`src/rtl/div_unit_pkg.sv`:
```
// ============================================================================
// Module : div_unit_pkg
// Desc   : Shared divider constants and FSM state encoding.
// Rev    : 1.0  initial release
// ============================================================================
`default_nettype none

package div_unit_pkg;

  typedef enum logic [1:0] {
    DIV_IDLE = 2'd0,
    DIV_RUN  = 2'd1,
    DIV_FIX  = 2'd2,
    DIV_DONE = 2'd3
  } div_state_t;

  localparam int DIV_ITER = 32;

endpackage

`default_nettype wire

```
`src/rtl/div_step.sv`:
```
// ============================================================================
// Module : div_step
// Desc   : One restoring shift-subtract iteration on unsigned magnitudes.
// Rev    : 1.0  initial release
// ============================================================================
`default_nettype none

module div_step #(
  parameter int WIDTH = 32
) (
  input  logic [WIDTH-1:0] rem_in,
  input  logic [WIDTH-1:0] quo_in,
  input  logic [WIDTH:0]   dvs,
  output logic [WIDTH-1:0] rem_out,
  output logic [WIDTH-1:0] quo_out
);

  logic [WIDTH:0] w_shift;
  logic [WIDTH:0] w_trial;

  // The partial remainder stays below |divisor| <= 2^(WIDTH-1), so WIDTH+1
  // bits hold both the shifted remainder and a valid sign for the trial.
  assign w_shift = {rem_in, quo_in[WIDTH-1]};
  assign w_trial = w_shift - dvs;

  assign rem_out = w_trial[WIDTH] ? w_shift[WIDTH-1:0] : w_trial[WIDTH-1:0];
  assign quo_out = {quo_in[WIDTH-2:0], ~w_trial[WIDTH]};

endmodule

`default_nettype wire

```
`src/rtl/div_unit.sv`:
```
// ============================================================================
// Module : div_unit
// Desc   : Multi-cycle signed divider (DIV): hi = remainder, lo = quotient.
// Rev    : 1.0  initial release
// ============================================================================
`default_nettype none

module div_unit
  import div_unit_pkg::*;
#(
  parameter int WIDTH = 32,
  parameter int CNT_W = 6
) (
  input  logic             clk,
  input  logic             reset,
  input  logic             start,
  input  logic [WIDTH-1:0] dividend,
  input  logic [WIDTH-1:0] divisor,
  output logic [WIDTH-1:0] hi,
  output logic [WIDTH-1:0] lo,
  output logic             busy,
  output logic             done,
  output logic             div_zero
);

  localparam logic [CNT_W-1:0] c_last = CNT_W'(DIV_ITER - 1);

  div_state_t       r_state, w_state_nxt;
  logic [CNT_W-1:0] r_cnt;
  logic [WIDTH-1:0] r_rem, r_quo;
  logic [WIDTH:0]   r_dvs;
  logic             r_sign_q, r_sign_r;
  logic [WIDTH-1:0] r_hi, r_lo;
  logic             r_div_zero;

  logic             w_accept, w_zero;
  logic [WIDTH:0]   w_ds_ext, w_ds_mag;
  logic [WIDTH-1:0] w_dd_mag;
  logic [WIDTH-1:0] w_rem_nxt, w_quo_nxt;

  assign w_accept = (r_state == DIV_IDLE) && start;
  assign w_zero   = (divisor == '0);

  // Unsigned WIDTH-bit negation of the most negative dividend yields 2^(WIDTH-1)
  // exactly; the divisor needs WIDTH+1 bits to be subtracted directly.
  assign w_dd_mag = dividend[WIDTH-1] ? (~dividend + WIDTH'(1)) : dividend;
  assign w_ds_ext = {divisor[WIDTH-1], divisor};
  assign w_ds_mag = divisor[WIDTH-1] ? (~w_ds_ext + (WIDTH+1)'(1)) : w_ds_ext;

  div_step #(.WIDTH(WIDTH)) u_step (
    .rem_in  (r_rem),
    .quo_in  (r_quo),
    .dvs     (r_dvs),
    .rem_out (w_rem_nxt),
    .quo_out (w_quo_nxt)
  );

  always_comb begin
    w_state_nxt = r_state;
    case (r_state)
      DIV_IDLE: if (start && !w_zero) w_state_nxt = DIV_RUN;
      DIV_RUN:  if (r_cnt == c_last)  w_state_nxt = DIV_FIX;
      DIV_FIX:  w_state_nxt = DIV_DONE;
      DIV_DONE: w_state_nxt = DIV_IDLE;
      default:  w_state_nxt = DIV_IDLE;
    endcase
  end

  always_ff @(posedge clk) begin
    if (reset) begin
      r_state    <= DIV_IDLE;
      r_cnt      <= '0;
      r_rem      <= '0;
      r_quo      <= '0;
      r_dvs      <= '0;
      r_sign_q   <= 1'b0;
      r_sign_r   <= 1'b0;
      r_hi       <= '0;
      r_lo       <= '0;
      r_div_zero <= 1'b0;
    end else begin
      r_state    <= w_state_nxt;
      r_div_zero <= w_accept && w_zero;
      if (w_accept && !w_zero) begin
        r_sign_q <= dividend[WIDTH-1] ^ divisor[WIDTH-1];
        r_sign_r <= dividend[WIDTH-1];
        r_quo    <= w_dd_mag;
        r_dvs    <= w_ds_mag;
        r_rem    <= '0;
        r_cnt    <= '0;
      end
      if (r_state == DIV_RUN) begin
        r_rem <= w_rem_nxt;
        r_quo <= w_quo_nxt;
        r_cnt <= r_cnt + CNT_W'(1);
      end
      // Truncating division: quotient sign from XOR, remainder follows dividend.
      if (r_state == DIV_FIX) begin
        r_lo <= r_sign_q ? (~r_quo + WIDTH'(1)) : r_quo;
        r_hi <= r_sign_r ? (~r_rem + WIDTH'(1)) : r_rem;
      end
    end
  end

  assign hi       = r_hi;
  assign lo       = r_lo;
  assign busy     = (r_state == DIV_RUN) || (r_state == DIV_FIX);
  assign done     = (r_state == DIV_DONE);
  assign div_zero = r_div_zero;

endmodule

`default_nettype wire
```
`config.mk`:
```
export PLATFORM = ihp-sg13g2
export DESIGN_NAME = div_unit
export DESIGN_NICKNAME = d
export VERILOG_FILES = /design/src/rtl/div_unit_pkg.sv /design/src/rtl/div_step.sv /design/src/rtl/div_unit.sv
export SDC_FILE = /design/constraint.sdc
export NUM_CORES = 1
export LEC_CHECK = 0
export BUFFER_PORTS_ARGS = -buffer_cell sg13g2_buf_2
export CAP_MARGIN = 25
export CORE_UTILIZATION = 47
export DETAILED_ROUTE_END_ITERATION = 8
export GPL_TIMING_DRIVEN = 0
export PLACE_DENSITY = 0.66
export SKIP_LAST_GASP = 1
export SLEW_MARGIN = 30
export SYNTH_ARGS = -nofsm -noshare
export SYNTH_HDL_FRONTEND = slang
export SYNTH_HIERARCHICAL = 1
export SYNTH_SLANG_ARGS = --single-unit
```
`constraint.sdc`:
```
create_clock -name clk -period 7.3 [get_ports clk]
set_clock_uncertainty 0.2 [all_clocks]
set_input_delay 0.365 -clock clk [delete_from_list [all_inputs] [get_ports clk]]
set_output_delay 0.365 -clock clk [all_outputs]
set_load 0.03 [all_outputs]
```
`ihp-sg13g2_excerpts/config.mk`:
```
# From ihp-sg13g2/config.mk (excerpt)
# The design's config.mk overrides what is set with ?=.
export DONT_USE_CELLS += \
sg13g2_lgcp_1 \
sg13g2_sighold \
sg13g2_slgcp_1 \
sg13g2_dfrbp_2
export IO_PLACER_V ?= Metal2
export IO_PLACER_H ?= Metal3
export CORE_MARGIN ?= 17.5
export PLACE_DENSITY ?= 0.65
export MIN_ROUTING_LAYER    ?= Metal2
export MAX_ROUTING_LAYER    ?= Metal5
```
`ihp-sg13g2_excerpts/tech.lef`:
```
# From ihp-sg13g2/lef/sg13g2_tech.lef (excerpt)
LAYER Metal2
  TYPE ROUTING ;
  DIRECTION VERTICAL ;
  PITCH 0.48 ;
  WIDTH 0.20 ;
END Metal2
LAYER Metal3
  TYPE ROUTING ;
  DIRECTION HORIZONTAL ;
  PITCH 0.42 ;
  WIDTH 0.20 ;
END Metal3
LAYER Metal4
  TYPE ROUTING ;
  DIRECTION VERTICAL ;
  PITCH 0.48 ;
  WIDTH 0.20 ;
END Metal4
LAYER Metal5
  TYPE ROUTING ;
  DIRECTION HORIZONTAL ;
  PITCH 0.42 ;
  WIDTH 0.20 ;
END Metal5
# From ihp-sg13g2/lef/sg13g2_stdcell.lef (excerpt)
SITE CoreSite
  CLASS CORE ;
  SIZE 0.48 BY 3.78 ;
END CoreSite
```
`ihp-sg13g2_excerpts/setRC.tcl`:
```
# From ihp-sg13g2/setRC.tcl (excerpt)
# kohm/um and pF/um, for estimates until the routed wires are extracted.
set_layer_rc -layer Metal2 -resistance 2.53519E-03 -capacitance 1.69121E-04
set_layer_rc -layer Metal3 -resistance 1.54329E-03 -capacitance 1.82832E-04
set_layer_rc -layer Metal4 -resistance 6.31424E-04 -capacitance 1.66454E-04
set_layer_rc -layer Metal5 -resistance 6.84051E-04 -capacitance 8.57431E-05
set_wire_rc -signal -resistance 2.07259E-03 -capacitance 1.73072E-04
set_wire_rc -clock -resistance 2.48603E-03 -capacitance 1.44812E-04
```
`ihp-sg13g2_excerpts/cells.lib`:
```
/* Parts of the Liberty data used for synthesis and timing (excerpt, values as in the source). It
   holds, for a selection of cell families, the type with the most instances after synthesis (run
   1). Some cells of the worst setup path after synthesis (run 1) are included. Some of that path's
   arcs have their delay table, with only the index points near the path's slews and loads. Other
   cells, attributes and tables are omitted. */
/* ihp-sg13g2/lib/sg13g2_stdcell_typ_1p20V_25C.lib */
library (sg13g2_stdcell_typ_1p20V_25C) {
  delay_model : table_lookup;
  capacitive_load_unit (1,pf);
  leakage_power_unit : "1pW";
  time_unit : "1ns";
  voltage_unit : "1V";
  input_threshold_pct_fall : 50;
  input_threshold_pct_rise : 50;
  nom_temperature : 25;
  nom_voltage : 1.2;
  output_threshold_pct_fall : 50;
  output_threshold_pct_rise : 50;
  slew_lower_threshold_pct_fall : 20;
  slew_lower_threshold_pct_rise : 20;
  slew_upper_threshold_pct_fall : 80;
  slew_upper_threshold_pct_rise : 80;
  operating_conditions (sg13g2_stdcell_typ_1p20V_25C) {
    process : 1;
    temperature : 25;
    voltage : 1.2;
  }
  lu_table_template (TIMING_DELAY_7x7ds1) {
    variable_1 : input_net_transition;
    variable_2 : total_output_net_capacitance;
  }
  cell (sg13g2_a21oi_1) {
    area : 9.072;
    cell_leakage_power : 114.477;
    pin (Y) {
      direction : "output";
      function : "!((A1*A2)+B1)";
      timing () {
        related_pin : "A1";
        timing_sense : negative_unate;
        timing_type : combinational;
        cell_fall (TIMING_DELAY_7x7ds1) {
          index_1 ("0.0186, 0.0966");
          index_2 ("0.001, 0.0234");
          values ( \
            "0.0394872, 0.134277", \
            "0.0686326, 0.176287" \
          );
        }
      }
    }
    pin (A1) {
      direction : "input";
      capacitance : 0.00301392;
      rise_capacitance : 0.00298592;
      fall_capacitance : 0.00304192;
    }
    pin (A2) {
      direction : "input";
      capacitance : 0.00304949;
      rise_capacitance : 0.00309582;
      fall_capacitance : 0.00300316;
    }
    pin (B1) {
      direction : "input";
      capacitance : 0.00287829;
      rise_capacitance : 0.0029488;
      fall_capacitance : 0.00280779;
    }
  }
  cell (sg13g2_dfrbpq_1) {
    area : 48.9888;
    cell_leakage_power : 510.516;
    pin (Q) {
      direction : "output";
      function : "IQ";
      timing () {
        related_pin : "CLK";
        timing_sense : non_unate;
        timing_type : rising_edge;
        cell_fall (TIMING_DELAY_7x7ds1) {
          index_1 ("0.0186, 0.0966, 0.174");
          index_2 ("0.001, 0.0234");
          values ( \
            "0.154285, 0.209118", \
            "0.191894, 0.246853", \
            "0.217177, 0.272107" \
          );
        }
      }
    }
    pin (CLK) {
      direction : "input";
      capacitance : 0.00276968;
      rise_capacitance : 0.00296935;
      fall_capacitance : 0.00253673;
    }
    pin (D) {
      direction : "input";
      capacitance : 0.00141962;
      rise_capacitance : 0.00140953;
      fall_capacitance : 0.00142972;
    }
    pin (RESET_B) {
      direction : "input";
      capacitance : 0.00508666;
      rise_capacitance : 0.00509659;
      fall_capacitance : 0.00507838;
    }
    ff (IQ,IQN) {
      clear : "RESET_B'";
      clocked_on : "CLK";
      next_state : "D";
    }
  }
  cell (sg13g2_nand2_1) {
    area : 7.2576;
    cell_leakage_power : 81.2456;
    pin (Y) {
      direction : "output";
      function : "!(A*B)";
    }
    pin (A) {
      direction : "input";
      capacitance : 0.00288593;
      rise_capacitance : 0.00292764;
      fall_capacitance : 0.00284422;
    }
    pin (B) {
      direction : "input";
      capacitance : 0.00297812;
      rise_capacitance : 0.00309603;
      fall_capacitance : 0.0028602;
    }
  }
  cell (sg13g2_nand3_1) {
    area : 9.072;
    pin (Y) {
      direction : "output";
      function : "!(A*B*C)";
      timing () {
        related_pin : "B";
        timing_sense : negative_unate;
        timing_type : combinational;
        cell_fall (TIMING_DELAY_7x7ds1) {
          index_1 ("0.0186, 0.0966");
          index_2 ("0.001, 0.0234");
          values ( \
            "0.0533148, 0.188643", \
            "0.0793009, 0.223065" \
          );
        }
      }
    }
    pin (A) {
      direction : "input";
      capacitance : 0.00287977;
      rise_capacitance : 0.00291574;
      fall_capacitance : 0.0028438;
    }
    pin (B) {
      direction : "input";
      capacitance : 0.00300949;
      rise_capacitance : 0.00311491;
      fall_capacitance : 0.00290407;
    }
    pin (C) {
      direction : "input";
      capacitance : 0.00297917;
      rise_capacitance : 0.00310025;
      fall_capacitance : 0.00285809;
    }
  }
  cell (sg13g2_nor2b_1) {
    area : 9.072;
    pin (Y) {
      direction : "output";
      function : "!(A+!B_N)";
      timing () {
        related_pin : "B_N";
        timing_sense : positive_unate;
        timing_type : combinational;
        cell_fall (TIMING_DELAY_7x7ds1) {
          index_1 ("0.0186, 0.0966");
          index_2 ("0.001, 0.0234");
          values ( \
            "0.0589287, 0.112919", \
            "0.0923238, 0.147495" \
          );
        }
      }
    }
    pin (A) {
      direction : "input";
      capacitance : 0.00292348;
      rise_capacitance : 0.00299738;
      fall_capacitance : 0.00284958;
    }
    pin (B_N) {
      direction : "input";
      capacitance : 0.00226593;
      rise_capacitance : 0.00229613;
      fall_capacitance : 0.00223574;
    }
  }
  cell (sg13g2_o21ai_1) {
    area : 9.072;
    cell_leakage_power : 126.64;
    pin (Y) {
      direction : "output";
      function : "!((A1+A2)*B1)";
      timing () {
        related_pin : "A1";
        timing_sense : negative_unate;
        timing_type : combinational;
        cell_rise (TIMING_DELAY_7x7ds1) {
          index_1 ("0.0186, 0.0966");
          index_2 ("0.001, 0.0234");
          values ( \
            "0.0668415, 0.223627", \
            "0.0953483, 0.256032" \
          );
        }
      }
    }
    pin (A1) {
      direction : "input";
      capacitance : 0.00337155;
      rise_capacitance : 0.00346418;
      fall_capacitance : 0.00327892;
    }
    pin (A2) {
      direction : "input";
      capacitance : 0.0033406;
      rise_capacitance : 0.00352754;
      fall_capacitance : 0.00315366;
    }
    pin (B1) {
      direction : "input";
      capacitance : 0.00320963;
      rise_capacitance : 0.00329962;
      fall_capacitance : 0.00311964;
    }
  }
}
```
Yosys cells after proc, flatten, opt, wreduce, memory -nomap -nowiden
Index checks and enable logic that the tools add are counted.
{"block": "totals", "reg_bits": 172, "latch_bits": 0, "memories": 0, "mem_bits_rw": 0, "output_inout_bits": 67, "rom_bits": 0}
{"block": "op_classes", "n_mul": 0, "div_mod_pow": 0, "n_eq_ne": 6, "shifts": 0, "muxes": 14, "order_cmp": 0, "add_sub_neg": 6, "bitwise": 6, "n_reduce_logical": 10}
{"cell": "$mux 32", "count": 8}
{"cell": "$add 32x1->32 const B", "count": 3}
{"cell": "$not 32->32", "count": 3}
{"cell": "$add 33x1->33 const B", "count": 1}
{"cell": "$mux 33", "count": 1}
{"cell": "$not 33->33", "count": 1}
{"cell": "$sub 33x33->33", "count": 1}
{"cell": "$logic_not 32->1", "count": 1}
{"cell": "$mux 6", "count": 2}
{"cell": "$pmux 2 s4", "count": 1}
{"cell": "$add 6x1->6 const B", "count": 1}
{"cell": "$eq 6x5->1 const B", "count": 1}
{"cell": "$eq 2x2->1 const B", "count": 2}
{"cell": "$logic_and 1x1->1", "count": 4}
{"cell": "$mux 2", "count": 2}
{"cell": "$eq 2x1->1 const B", "count": 1}
{"cell": "$logic_not 2->1", "count": 1}
{"cell": "$ne 2x1->1 const B", "count": 1}
{"cell": "$ne 2x2->1 const B", "count": 1}
{"cell": "$reduce_and 2->1", "count": 1}
{"cell": "$reduce_bool 2->1", "count": 1}
{"cell": "$logic_not 1->1", "count": 1}
{"cell": "$logic_or 1x1->1", "count": 1}
{"cell": "$not 1->1", "count": 1}
{"cell": "$xor 1x1->1", "count": 1}

Depth between registers and ports, before layout
Gate-level depths: netlist (run 1).
{"block": "logic_depth", "depth_word": 5, "mapped_depth": 17, "depth_no_buf": 14}

Cells and area by module
Netlist (run 1), hierarchy kept.
{"module": "div_unit", "cells_per_inst": 1237, "area_each_um2": 18542.8, "n_inst": 1}
{"module": "div_step", "cells_per_inst": 400, "area_each_um2": 4064.1, "n_inst": 1}

Least setup slack after synthesis (run 1)
Ideal clock, no wire load.
{"block": "synth_path", "path_type": "flip-flop to flip-flop", "start": "register r_quo[31]", "end": "register r_rem[21]", "arrival_time_ns": 2.216, "n_path_buf": 3, "slack_ns": 4.758, "path_stages_with_launch": 18, "period_less_slack_ns": 2.542, "required_ns": 6.974, "path_cell_list": "dfrbpq_1 nand2b_2 o21ai_1 a221oi_1 buf_2 o21ai_1 a21o_2 buf_8 a21oi_1 or4_1 a221oi_1 nor4_1 nor4_2 buf_8 nand3_1 nor2b_1 nand2_1 a21oi_1"}
{"block": "synth_via", "elab_chain_len": 3}
{"item": "start, declared", "line": "div_unit.sv:30", "rtl": "logic [WIDTH-1:0] r_rem, r_quo;"}
{"item": "start signal, assigned", "line": "div_unit.sv:87", "rtl": "r_quo <= w_dd_mag;"}
{"item": "start signal, assigned", "line": "div_unit.sv:94", "rtl": "r_quo <= w_quo_nxt;"}
{"item": "$sub 33x33->33", "line": "div_step.sv:24", "rtl": "assign w_trial = w_shift - dvs;"}
{"item": "$mux 32", "line": "div_step.sv:26", "rtl": "assign rem_out = w_trial[WIDTH] ? w_shift[WIDTH-1:0] : w_trial[WIDTH-1:0];"}
{"item": "via w_rem_nxt[21]", "line": "div_unit.sv:39", "rtl": "logic [WIDTH-1:0] w_rem_nxt, w_quo_nxt;"}
{"item": "$mux 32", "line": "div_unit.sv:92", "rtl": "if (r_state == DIV_RUN) begin"}
{"item": "end signal, assigned", "line": "div_unit.sv:93", "rtl": "r_rem <= w_rem_nxt;"}
{"item": "end, declared", "line": "div_unit.sv:30"}
The timed path passes the listed nets, and every way through them passes these cells.
A chain may end at the register's enable or synchronous reset.

Worst setup path in the final report (run 1)
{"block": "layout_path", "start": "register r_rem[9]", "end": "register r_rem[21]"}
{"block": "layout_via", "elab_chain_len": 3}
{"item": "$sub 33x33->33", "line": "div_step.sv:24"}
{"item": "$mux 32", "line": "div_step.sv:26"}
{"item": "via w_rem_nxt[21]", "line": "div_unit.sv:39"}
{"item": "$mux 32", "line": "div_unit.sv:92"}
The timed path passes the listed nets, and every way through them passes these cells.

Use of the excerpt's cells after synthesis (run 1)
{"lib_cell": "o21ai_1", "count": 199, "area_um2": 1805.3}
{"lib_cell": "dfrbpq_1", "count": 171, "area_um2": 8377.1}
{"lib_cell": "a21oi_1", "count": 155, "area_um2": 1406.2}
{"lib_cell": "nand2_1", "count": 142, "area_um2": 1030.6}
{"lib_cell": "nand3_1", "count": 84, "area_um2": 762.0}
{"lib_cell": "nor2b_1", "count": 42, "area_um2": 381.0}
{"lib_cell": "types not in the excerpt (31)", "count": 844, "area_um2": 8844.7}
{"lib_cell": "all cells", "count": 1637, "area_um2": 22606.9}

Worst setup path after synthesis (run 1), arc by arc
Ideal clock, no wire load.
{"block": "synth_path_start", "path_type": "flip-flop to flip-flop", "launch_clk_at_ns": 0.0000}
{"lib_cell": "dfrbpq_1", "pins": "CLK to Q", "edge_in_out": "rise to fall", "in_slew_ns": 0.0000, "fanout": 4, "load_cap_pF": 0.0160, "arc_delay_ns": 0.1820, "t_out_ns": 0.1820}
{"lib_cell": "nand2b_2", "pins": "A_N to Y", "edge_in_out": "fall to fall", "in_slew_ns": 0.0574, "fanout": 3, "load_cap_pF": 0.0115, "arc_delay_ns": 0.1271, "t_out_ns": 0.3090}
{"lib_cell": "o21ai_1", "pins": "A1 to Y", "edge_in_out": "fall to rise", "in_slew_ns": 0.0531, "fanout": 4, "load_cap_pF": 0.0139, "arc_delay_ns": 0.1706, "t_out_ns": 0.4796}
{"lib_cell": "a221oi_1", "pins": "B2 to Y", "edge_in_out": "rise to fall", "in_slew_ns": 0.1720, "fanout": 1, "load_cap_pF": 0.0026, "arc_delay_ns": 0.1079, "t_out_ns": 0.5875}
{"lib_cell": "buf_2", "pins": "A to X", "edge_in_out": "fall to fall", "in_slew_ns": 0.0720, "fanout": 5, "load_cap_pF": 0.0149, "arc_delay_ns": 0.1049, "t_out_ns": 0.6924}
{"lib_cell": "o21ai_1", "pins": "A1 to Y", "edge_in_out": "fall to rise", "in_slew_ns": 0.0374, "fanout": 2, "load_cap_pF": 0.0058, "arc_delay_ns": 0.1074, "t_out_ns": 0.7997}
{"lib_cell": "a21o_2", "pins": "A1 to X", "edge_in_out": "rise to rise", "in_slew_ns": 0.1045, "fanout": 1, "load_cap_pF": 0.0087, "arc_delay_ns": 0.1400, "t_out_ns": 0.9397}
{"lib_cell": "buf_8", "pins": "A to X", "edge_in_out": "rise to rise", "in_slew_ns": 0.0380, "fanout": 5, "load_cap_pF": 0.0149, "arc_delay_ns": 0.0707, "t_out_ns": 1.0104}
{"lib_cell": "a21oi_1", "pins": "A1 to Y", "edge_in_out": "rise to fall", "in_slew_ns": 0.0220, "fanout": 1, "load_cap_pF": 0.0025, "arc_delay_ns": 0.0470, "t_out_ns": 1.0574}
{"lib_cell": "or4_1", "pins": "B to X", "edge_in_out": "fall to fall", "in_slew_ns": 0.0556, "fanout": 2, "load_cap_pF": 0.0056, "arc_delay_ns": 0.2116, "t_out_ns": 1.2690}
{"lib_cell": "a221oi_1", "pins": "C1 to Y", "edge_in_out": "fall to rise", "in_slew_ns": 0.0503, "fanout": 2, "load_cap_pF": 0.0059, "arc_delay_ns": 0.1093, "t_out_ns": 1.3783}
{"lib_cell": "nor4_1", "pins": "A to Y", "edge_in_out": "rise to fall", "in_slew_ns": 0.1435, "fanout": 1, "load_cap_pF": 0.0058, "arc_delay_ns": 0.0937, "t_out_ns": 1.4720}
{"lib_cell": "nor4_2", "pins": "A to Y", "edge_in_out": "fall to rise", "in_slew_ns": 0.0622, "fanout": 6, "load_cap_pF": 0.0350, "arc_delay_ns": 0.3300, "t_out_ns": 1.8020}
{"lib_cell": "buf_8", "pins": "A to X", "edge_in_out": "rise to rise", "in_slew_ns": 0.3505, "fanout": 10, "load_cap_pF": 0.0543, "arc_delay_ns": 0.1804, "t_out_ns": 1.9823}
{"lib_cell": "nand3_1", "pins": "B to Y", "edge_in_out": "rise to fall", "in_slew_ns": 0.0533, "fanout": 1, "load_cap_pF": 0.0022, "arc_delay_ns": 0.0725, "t_out_ns": 2.0549}
{"lib_cell": "nor2b_1", "pins": "B_N to Y", "edge_in_out": "fall to fall", "in_slew_ns": 0.0604, "fanout": 1, "load_cap_pF": 0.0028, "arc_delay_ns": 0.0814, "t_out_ns": 2.1362}
{"lib_cell": "nand2_1", "pins": "A to Y", "edge_in_out": "fall to rise", "in_slew_ns": 0.0253, "fanout": 1, "load_cap_pF": 0.0030, "arc_delay_ns": 0.0304, "t_out_ns": 2.1666}
{"lib_cell": "a21oi_1", "pins": "A1 to Y", "edge_in_out": "rise to fall", "in_slew_ns": 0.0413, "fanout": 1, "load_cap_pF": 0.0014, "arc_delay_ns": 0.0499, "t_out_ns": 2.2164}
{"block": "synth_capture", "arrival_time_ns": 2.2164, "required_ns": 6.9740, "slack_ns": 4.7576}

==> results of run 1 <==
==> cell usage after synthesis <==
cell type / number / area share [%]
o21ai_1: 199 / 8.0
dfrbpq_1: 171 / 37
a21oi_1: 155 / 6.2
nand2_1: 142 / 4.6
buf_1: 123 / 3.9
nor2_1: 119 / 3.8
xnor2_1: 100 / 6.4
nand3_1: 84 / 3.4
xor2_1: 71 / 4.6
nor3_1: 66 / 2.6
nand2b_1: 49 / 2.0
inv_1: 48 / 1.2
nor2b_1: 42 / 1.7
or2_1: 36 / 1.4
nand2_2: 28 / 1.3
nor4_1: 27 / 1.3
nand4_1: 22 / 1.1
a221oi_1: 16 / 1.0
or3_1: 15 / 0.84
and2_1: 14 / 0.56
a21o_1: 13 / 0.73
a22oi_1: 13 / 0.62
nand3b_1: 13 / 0.73
buf_8: 12 / 1.3
buf_2: 10 / 0.40
buf_4: 9 / 0.58
or4_1: 9 / 0.58
and3_1: 8 / 0.45
and4_1: 6 / 0.39
nor4_2: 6 / 0.58
mux2_1: 4 / 0.32
nor3_2: 2 / 0.14
a21o_2: 1 / 0.064
nand2b_2: 1 / 0.064
nor2b_2: 1 / 0.056
tiehi: 1 / 0.032
tielo: 1 / 0.032
==> how the worst min path moves through the flow <==
stage,from,cells past startpoint,end,slack [ns]
after floorplan,r_dvs[5],2,r_dvs[5],0.07
after global placement,lo[22],2,lo[22],0.07
after detailed placement,lo[21],2,lo[21],0.07
after CTS,divisor[20],3,r_dvs[20],0.008
after global routing,dividend[18],3,r_quo[18],0.01
final,divisor[23],3,r_dvs[23],0.04
==> logic make-up (layout without fill, tap and decap cells) <==
family	count (synthesis)	in the layout	synth area share [%]
other	2	173	0.0642
xor gates and xnor gates	171	171	11.0
DFF	171	171	37.1
muxes	4	4	0.321
and+or+nand+nor	690	690	27.6
buffers and inverters	202	484	7.34
AOI/OAI and AO/OA	397	397	16.7
==> area by class of cell <==
cell class | instances | area (um2) | share of cell area, %
plain buffers | 154 | 1400 | 5.12
flip-flops and latches | 171 | 8380 | 30.7
tie cells | 173 | 1260 | 4.60
clock buffers | 49 | 1500 | 5.51
multi-input cells | 1262 | 12600 | 46.0
inverters | 48 | 261 | 0.958
clock inverters | 11 | 59.9 | 0.220
repair buffers | 222 | 1860 | 6.83
==> sequential cells by signal, indices dropped and copies added, names as in the netlist <==
name      flops
r_state       2
lo           32
div_zero      1
r_dvs        32
r_cnt         6
hi           32
r_rem        32
r_quo        32
r_sign_r      1
r_sign_q      1
==> report_power, final <==
group	switching [mW]	internal (mW)	total, mW
logic	0.597	0.453	1.05
clock network	0.333	0.655	0.989
registers	0.0728	1.36	1.44
total	1.00	2.47	3.48
==> timing repair <==
action	4_1_cts	5_1_grt
setup endpoints to repair	0	0
endpoints found under the hold margin	2	0
hold buffers	2	0
==> metal layers <==
metal | vias to the layer above | wire (um) | share of wire, % | global-route usage [%]
Metal5 | - | 25 | 0.044 | 0
Metal4 | 4 | 2280 | 4.0 | 0.556
Metal3 | 386 | 27000 | 48 | 19.7
Metal2 | 5768 | 27500 | 48 | 26.4
Metal1 | 6433 | - | - | -
==> critical path, cell delays in order (launching register included) <==
cell and delay, ns:
dfrbpq_1 0.21, buf_1 0.26, xnor2_1 0.21, nand4_1 0.18
nor4_1 0.19, o21ai_1 0.16, a21o_2 0.17, buf_8 0.08
a22oi_1 0.13, o21ai_1 0.12, a221oi_1 0.22, a221oi_1 0.09
nor4_2 0.51, buf_8 0.21, buf_1 0.23, a21oi_1 0.12
nor2b_1 0.08, nand2_1 0.06, a21oi_1 0.07
==> metrics.txt, run 1 <==
Vias/cell=6.02; synth warn=4; end of the critical path=r_rem[21]; Root Driver=buf_8; via count=12600; fin crit share=49.8%; post-route cell area=0.0273 mm2; most common cell after layout, fill and taps aside=buf_1; post-CTS resize count=0; max-fanout violation count=1; Setup crit end kind=flop; reg-to-reg setup timing slack=3.66 ns; R2R cell count=18; share of cells above drive strength 1=11.8%; Routed Antenna Nets=0; Crit Path Class=reg2reg; Remaining Overflow, GRT=0; non-filler instance count after layout=2090; #FFs+latches synth=171; Final GP Congestion=~0.52; Rows=57; drt total wl=~57000 um; Hold WS=0.0374 ns; Die W=between 200 and 300 um; largest net degree at the start of global routing=17; RSZ-0062 raised after global routing=no; required time worst endpoint=7.34 ns; clock tree sinks=around 170; diode count=0; Iter 0 DRT Violations=647; I/O pin cnt=134; status=finished, violations left; PortBufs=128; Worst R2R Start=r_rem[9]; CTS Buf Count=49; Synth-to-Final Area Change=20.6%; library cells used by synthesis=37; Final Core Density=57.8%; Post-Route Setup TNS=0 ns; Post-Place Cells=between 2000 and 2500; fmax=~270 MHz; overall power after layout=~3.5 mW; clock tree buffer depth=3; Initial Utilization=47.9%; Hold Fails Final Rpt=0; Final Critical Period=between 3 and 4 ns; failing checks=max-fanout violations; Placement Cell Area=~0.026 mm2; DRC Markers=0; Clk Latency, worst-skew pair=around 0.38 ns; H-tree Lvls=5; pins over their slew limit=0; die span in y=254 um; vias in the first global route=12600; GRT Overall Usage=11.5%; CP Launch Type=flop; dpl hpwl=46300 um; Critical Path AT=3.68 ns; initial antenna violation count=0; post-synthesis average cell area=13.8 um2; Clk pin slew, worst setup/hold paths=0.03 ns; maximum vdd drop=roughly 0.0065 V; critical path fanouts, max=8; Hold/Removal Path Class=in2reg; RR Endpoint=r_rem[21]; max cap viols=0; Final setup viols=0; sequential area share after synthesis=roughly 37%; die area=0.0647 mm2; tap cells=0; worst-margin pin slew=0.589 ns; router iterations before antenna repair=5; number of setup buffers added after CTS=0; Core ar.=0.0472 mm2; net total in the final layout=2148; TritonCTS clock tree=done; Lkg Pwr=1360 nW; wire per inst=27.2 um; DP Worst Slack=roughly 3.7 ns; mapped cell area=0.0226 mm2; Cells after Synth=~1600; slew margin rel.=76.5%; most frequent cells in the layout=buf_1 (215), o21ai_1 (199), dfrbpq_1 (171), tiehi (171), a21oi_1 (155); first-pass GRT wire length=86500 um; Power Density=127 mW/mm2; CP Launch Point=r_rem[9]; worst setup margin=about 3.7 ns; fillers=2728
Note: power is estimated with default switching activity, not from simulation.
==> inputs of run 2 (changes only) <==
--- a/config.mk
+++ b/config.mk
@@ -10,7 +10,7 @@
 export CORE_UTILIZATION = 47
 export DETAILED_ROUTE_END_ITERATION = 8
 export GPL_TIMING_DRIVEN = 0
-export PLACE_DENSITY = 0.66
+export PLACE_DENSITY = 0.69
 export SKIP_LAST_GASP = 1
 export SLEW_MARGIN = 30
 export SYNTH_ARGS = -nofsm -noshare
==> constraint.sdc (replaced) <==
create_clock -name clk -period 3 [get_ports clk]
set_clock_uncertainty 0.2 [all_clocks]
set_input_delay 0.15 -clock clk [delete_from_list [all_inputs] [get_ports clk]]
set_output_delay 0.15 -clock clk [all_outputs]
set_load 0.03 [all_outputs]
==> run 2 against run 1 <==
Compared with the run above: the flow still finishes with violations (max-fanout violations); register-to-register slack worse by 3.6 ns; clock power grew 140%; final cell count grew 6.0%; count of clock-buffer cells in the layout unchanged; utilization is 4.3 points higher; combinational power rose to 2.8 times the previous value; largest cell class unchanged; routed wire length increased by 5.1%; worst setup slack worse by 3.6 ns; flip-flop and latch count stayed put.
==> metrics.txt, run 2 (synthesized netlist as in run 1, its figures left out) <==
reg-to-reg setup timing slack=0.07 ns (-3.59 ns); initial antenna violation count=0 (unchanged); Setup crit end kind=flop; Metal3 wire len=27300 um (+1.2%); TritonCTS clock tree=done; die span in y=254 um (unchanged); Hold WS=0.0395 ns (+0.00211 ns); RSZ-0062 raised after global routing=yes; max-fanout violation count=1 (unchanged); CP Launch Type=flop; Power Density=301 mW/mm2 (+140%); DR WL Metal4=3720 um (+64%); Clk pin slew, worst setup/hold paths=0.03 ns (about the same); WP buf/inv=5 (+1); CP top delay family=compound AO/OA/AOI/OAI gates; diode count=0 (unchanged); worst-margin pin slew=0.499 ns (-0.0901 ns); Root Driver=buf_8; Routed Antenna Nets=0 (unchanged); WL Metal2=28600 um (+4.0%); slew margin rel.=80.1% (+3.6 points); pins over their slew limit=0 (unchanged); vias in the first global route=13200 (+4.8%); max cap viols=0 (unchanged); Final setup viols=0 (unchanged); CTS Buf Count=49 (unchanged); CP Cell Sequence=nand2b_2 -> o21ai_1 -> a221oi_1 -> buf_2 -> o21ai_1 -> buf_2 -> buf_1 -> a21o_2 -> a21oi_2 -> or4_1 -> a221oi_1 -> nor4_2 -> nor4_2 -> buf_8 -> buf_8 -> nand4_1 -> xnor2_1 -> nand2_1 -> a21oi_2; drt total wl=59700 um (+5.1%); fin crit share=97.8% (+48 points); DP Worst Slack=-0.551 ns (-4.25 ns); tap cells=0 (unchanged); Remaining Overflow, GRT=0 (unchanged); Crit Path Class=reg2reg; PortBufs=128 (unchanged); Final Core Density=62.1% (+4.3 points); net total in the final layout=2273 (+5.8%); Post-Place Cells=2028 (unchanged); router iterations before antenna repair=4 (-1); dpl hpwl=46000 um (-0.65%); Critical Path AT=2.98 ns (-0.70 ns); most common cell after layout, fill and taps aside=buf_1; first-pass GRT wire length=90600 um (+4.7%); worst setup margin=0.0673 ns (-3.59 ns); Initial Utilization=47.9% (unchanged); Synth-to-Final Area Change=29.5%; Rows=57 (unchanged); required time worst endpoint=3.04 ns (-4.30 ns); critical path fanouts, max=5 (-3); Hold Fails Final Rpt=0 (unchanged); Final Critical Period=2.93 ns (-0.706 ns); wire per inst=26.9 um (-0.82%); status=finished, violations left; die area=0.0647 mm2 (unchanged); via count=13400 (+6.4%); Lkg Pwr=1290 nW (-5.4%); clock tree buffer depth=3 (unchanged); I/O pin cnt=134 (unchanged); Vias/cell=6.05 (+0.43%); H-tree Lvls=5 (unchanged); fmax=341 MHz (+24%); worst stage delay on the critical path=0.23 ns (-0.28 ns); clock tree sinks=171 (unchanged); Die W=254 um (unchanged); Final GP Congestion=0.507 (-1.8%); largest net degree at the start of global routing=17 (unchanged); share of cells above drive strength 1=12.6% (+0.82 points); Iter 0 DRT Violations=797 (+23%); Core ar.=0.0472 mm2 (unchanged); failing checks=max-fanout violations; Hold/Removal Path Class=in2reg; maximum vdd drop=0.0136 V (+110%); non-filler instance count after layout=2215 (+6.0%); CP max stage cell=a221oi_1; Clk Latency, worst-skew pair=0.38 ns (about the same); most frequent cells in the layout=buf_1 (235), o21ai_1 (199), tiehi (171); GRT Overall Usage=12.0% (+0.52 points); overall power after layout=8.80 mW (+150%); DRC Markers=0 (unchanged)
## run 2: per-stage QoR
step	setup TNS (ns)	area, um2
final	0	29300
after global routing	-2.13	29300
after CTS	0	29000
after detailed placement	-14.20	25700
after global placement	-6.02	25000
after floorplan	0	23800
## run 2: worst paths after layout
kind	from	endpoint	depth (start not counted)
setup reg to reg	r_quo[31]	r_rem[20]	19
setup / recovery	r_quo[31]	r_rem[20]	19
hold reg to reg	hi[15]	hi[15]	2
hold / removal	dividend[26]	r_quo[26]	5
## run 2: power by group
part	switching [mW]	internal, mW
clock	0.809	1.59
sequential	0.182	3.32
combinational	1.53	1.37
total	2.52	6.28
## run 2: tightest hold or removal path: stages
cell and delay [ns]:
buf_2 0.06, inv_1 0.06, nand4_1 0.06, and4_1 0.16, o21ai_1 0.07
## run 2: layout make-up
| class | count | area, um2 |
|---|---|---|
| tie | 173 | 1260 |
| clock inverter | 11 | 59.9 |
| multi-input combinational | 1262 | 12700 |
| buffer | 153 | 1380 |
| inverter | 48 | 261 |
| sequential | 171 | 8390 |
| clock buffer | 49 | 1500 |
| timing repair buffer | 348 | 3780 |
| fill | 2562 | 17900 |
## run 2: what timing repair did
action | 4_1_cts | 5_1_grt
hold buffers | 95 | 0
setup buffers | 19 | 17
resized for setup | 5 | 38
gates cloned | 0 | 0
setup endpoints to repair | 32 | 31
hold endpoints to repair | 69 | 0
pin swaps | 5 | 25
## run 2: per-layer routing
layer   vias to the layer above  part of all wire (%)  track usage, %
Metal5                        -                 0.097          0.0427
Metal4                        4                   6.2           0.797
Metal3                      535                    46            19.8
Metal2                     6181                    48            28.4
Metal1                     6682                     -               -
==> inputs of run 3 (changes only) <==
--- a/config.mk
+++ b/config.mk
@@ -7,10 +7,12 @@
 export LEC_CHECK = 0
 export BUFFER_PORTS_ARGS = -buffer_cell sg13g2_buf_2
 export CAP_MARGIN = 25
+export CELL_PAD_IN_SITES_DETAIL_PLACEMENT = 1
+export CELL_PAD_IN_SITES_GLOBAL_PLACEMENT = 1
 export CORE_UTILIZATION = 47
 export DETAILED_ROUTE_END_ITERATION = 8
 export GPL_TIMING_DRIVEN = 0
-export PLACE_DENSITY = 0.69
+export PLACE_DENSITY_LB_ADDON = 0.1
 export SKIP_LAST_GASP = 1
 export SLEW_MARGIN = 30
 export SYNTH_ARGS = -nofsm -noshare
==> constraint.sdc (replaced) <==
create_clock -name clk -period 3.5 [get_ports clk]
set_clock_uncertainty 0.2 [all_clocks]
set_input_delay 0.175 -clock clk [delete_from_list [all_inputs] [get_ports clk]]
set_output_delay 0.175 -clock clk [all_outputs]
set_load 0.03 [all_outputs]
==> run 3 against run 2 <==
Compared with the run above: the flow still finishes with violations (max-fanout violations); routed wire length up 13%; largest cell class unchanged; clock power down 14%; count of clock-buffer cells in the layout unchanged; die area unchanged; non-clock buffer count down 49; power down 15%; sequential share of layout area up 0.71 points; worst setup slack better by 0.083 ns; critical path depth unchanged; utilization down 1.6 points; register-to-register slack better by 0.08 ns.
==> metrics.txt, run 3 (synthesized netlist as in run 1, its figures left out) <==
status=finished, violations left; failing checks=max-fanout violations; Final GP Congestion=0.500 (-1.5%); Worst R2R Start=r_quo[31]; Rows=57 (unchanged); Post-Route Setup TNS=0 ns (unchanged); Final Critical Period=3.35 ns (+0.417 ns); critical path fanouts, max=8 (+3); initial antenna violation count=0 (unchanged); Routed Antenna Nets=0 (unchanged); die span in y=254 um (unchanged); max-fanout violation count=1 (unchanged); fmax=299 MHz (-12%); non-filler instance count after layout=2166 (-2.2%); DP Worst Slack=-0.232 ns (+0.319 ns); DR WL Metal4=3680 um (-1.1%); WL Metal2=33400 um (+17%); via count=13500 (+0.37%); diode count=0 (unchanged); overall power after layout=7.46 mW (-15%); GRT Overall Usage=13.7% (+1.7 points); dpl hpwl=51200 um (+11%); DRC Markers=0 (unchanged); Root Driver=buf_8; CP Launch Point=r_quo[31]; Hold Fails Final Rpt=0 (unchanged); Hold/Removal Path Class=in2reg; router iterations before antenna repair=7 (+3); Post-Place Cells=2028 (unchanged); most frequent cells in the layout=buf_1 (212), o21ai_1 (199), dfrbpq_1 (171), tiehi (171), a21oi_1 (155); vias in the first global route=13900 (+4.8%); CTS Buf Count=49 (unchanged); required time worst endpoint=3.55 ns (+0.51 ns); CP Launch Type=flop; clock tree sinks=171 (unchanged); Clk pin slew, worst setup/hold paths=0.03 ns (about the same); Vias/cell=6.21 (+2.6%); most common cell after layout, fill and taps aside=buf_1; fin crit share=95.7% (-2.0 points); Setup crit end kind=flop; maximum vdd drop=0.00804 V (-41%); first-pass GRT wire length=102000 um (+13%); max cap viols=0 (unchanged); largest net degree at the start of global routing=17 (unchanged); Initial Utilization=47.9% (unchanged); wire per inst=31.1 um (+16%); tap cells=0 (unchanged); Die W=254 um (unchanged); Synth-to-Final Area Change=26.2%; worst-margin pin slew=0.590 ns (+0.0910 ns); clock tree buffer depth=3 (unchanged); Metal3 wire len=30300 um (+11%); hold wc startpoint=dividend[22]; Iter 0 DRT Violations=939 (+18%); Core ar.=0.0472 mm2 (unchanged); Crit Path Class=reg2reg; Power Density=261 mW/mm2 (-13%); worst setup margin=0.150 ns (+0.0828 ns); PortBufs=128 (unchanged); die area=0.0647 mm2 (unchanged); share of cells above drive strength 1=11.7% (-0.96 points); slew margin rel.=76.5% (-3.6 points); Final setup viols=0 (unchanged); H-tree Lvls=5 (unchanged); Lkg Pwr=1090 nW (-15%); RSZ-0062 raised after global routing=no; pins over their slew limit=0 (unchanged); Clk Latency, worst-skew pair=0.38 ns (about the same); Remaining Overflow, GRT=0 (unchanged); net total in the final layout=2224 (-2.2%); TritonCTS clock tree=done; I/O pin cnt=134 (unchanged); Critical Path AT=3.40 ns (+0.42 ns); drt total wl=67400 um (+13%)
==> run 3: what timing repair did <==
item / CTS / global route
endpoints found under the hold margin: 66 / 0
setup buffers: 2 / 0
endpoints found under the setup margin: 24 / 24
gates resized for setup: 0 / 4
pin swaps: 1 / 0
hold buffers: 76 / 0
gates cloned: 0 / 0
==> run 3: path summary, 6_finish.rpt <==
kind / cells past startpoint / slack [ns] / to
worst min-delay path: 4 / 0.02 / r_quo[22]
worst max-delay path: 19 / 0.15 / r_rem[4]
worst min register to register: 2 / 0.08 / lo[21]
worst max register to register: 19 / 0.15 / r_rem[4]
==> run 3: through the flow <==
step                      hold slack, ns  cell area [um2]  utilization [%]
after floorplan                   0.0711            23800                -
after global placement            0.0713            25000             53.0
after detailed placement          0.0774            25700             54.4
after CTS                        0.00882            28500             60.5
after global routing              0.0278            28500             60.5
final                             0.0233            28500             60.5
==> run 3: cell type report <==
cell class / instances / area [um2]
Timing Repair Buffer: 298 / 3120
Clock inverter: 11 / 59.9
Sequential cell: 171 / 8380
Buffer: 154 / 1400
Inverter: 48 / 261
Clock buffer: 49 / 1500
Tie cell: 173 / 1260
Fill cell: 3359 / 18600
Multi-Input combinational cell: 1262 / 12600
==> run 3: report_power, final <==
part	switching, mW	internal (mW)
clock network	0.704	1.37
logic	1.34	1.04
registers	0.158	2.84
total	2.21	5.25
==> run 3: per-layer routing <==
| metal | vias up | GRT usage [%] | part of all wire, % |
|---|---|---|---|
| Metal1 | 6586 | - | - |
| Metal2 | 6354 | 33.2 | 50 |
| Metal3 | 507 | 21.9 | 45 |
| Metal4 | 4 | 0.884 | 5.5 |
| Metal5 | - | 0 | 0.010 |
==> run 3: critical path, cell delays in order, from the launching register on <==
cell and delay, ns:
dfrbpq_1 0.27, nand2b_2 0.20, o21ai_1 0.23, a21oi_1 0.22, o21ai_1 0.26, a21o_2 0.18, buf_8 0.08, a21oi_1 0.06
or4_1 0.24, a221oi_1 0.16, nor4_1 0.12, nor4_2 0.19, buf_8 0.14, buf_8 0.08, buf_8 0.07, buf_1 0.22
nand2_2 0.09, xnor2_1 0.08, nand2_1 0.06, a21oi_1 0.07
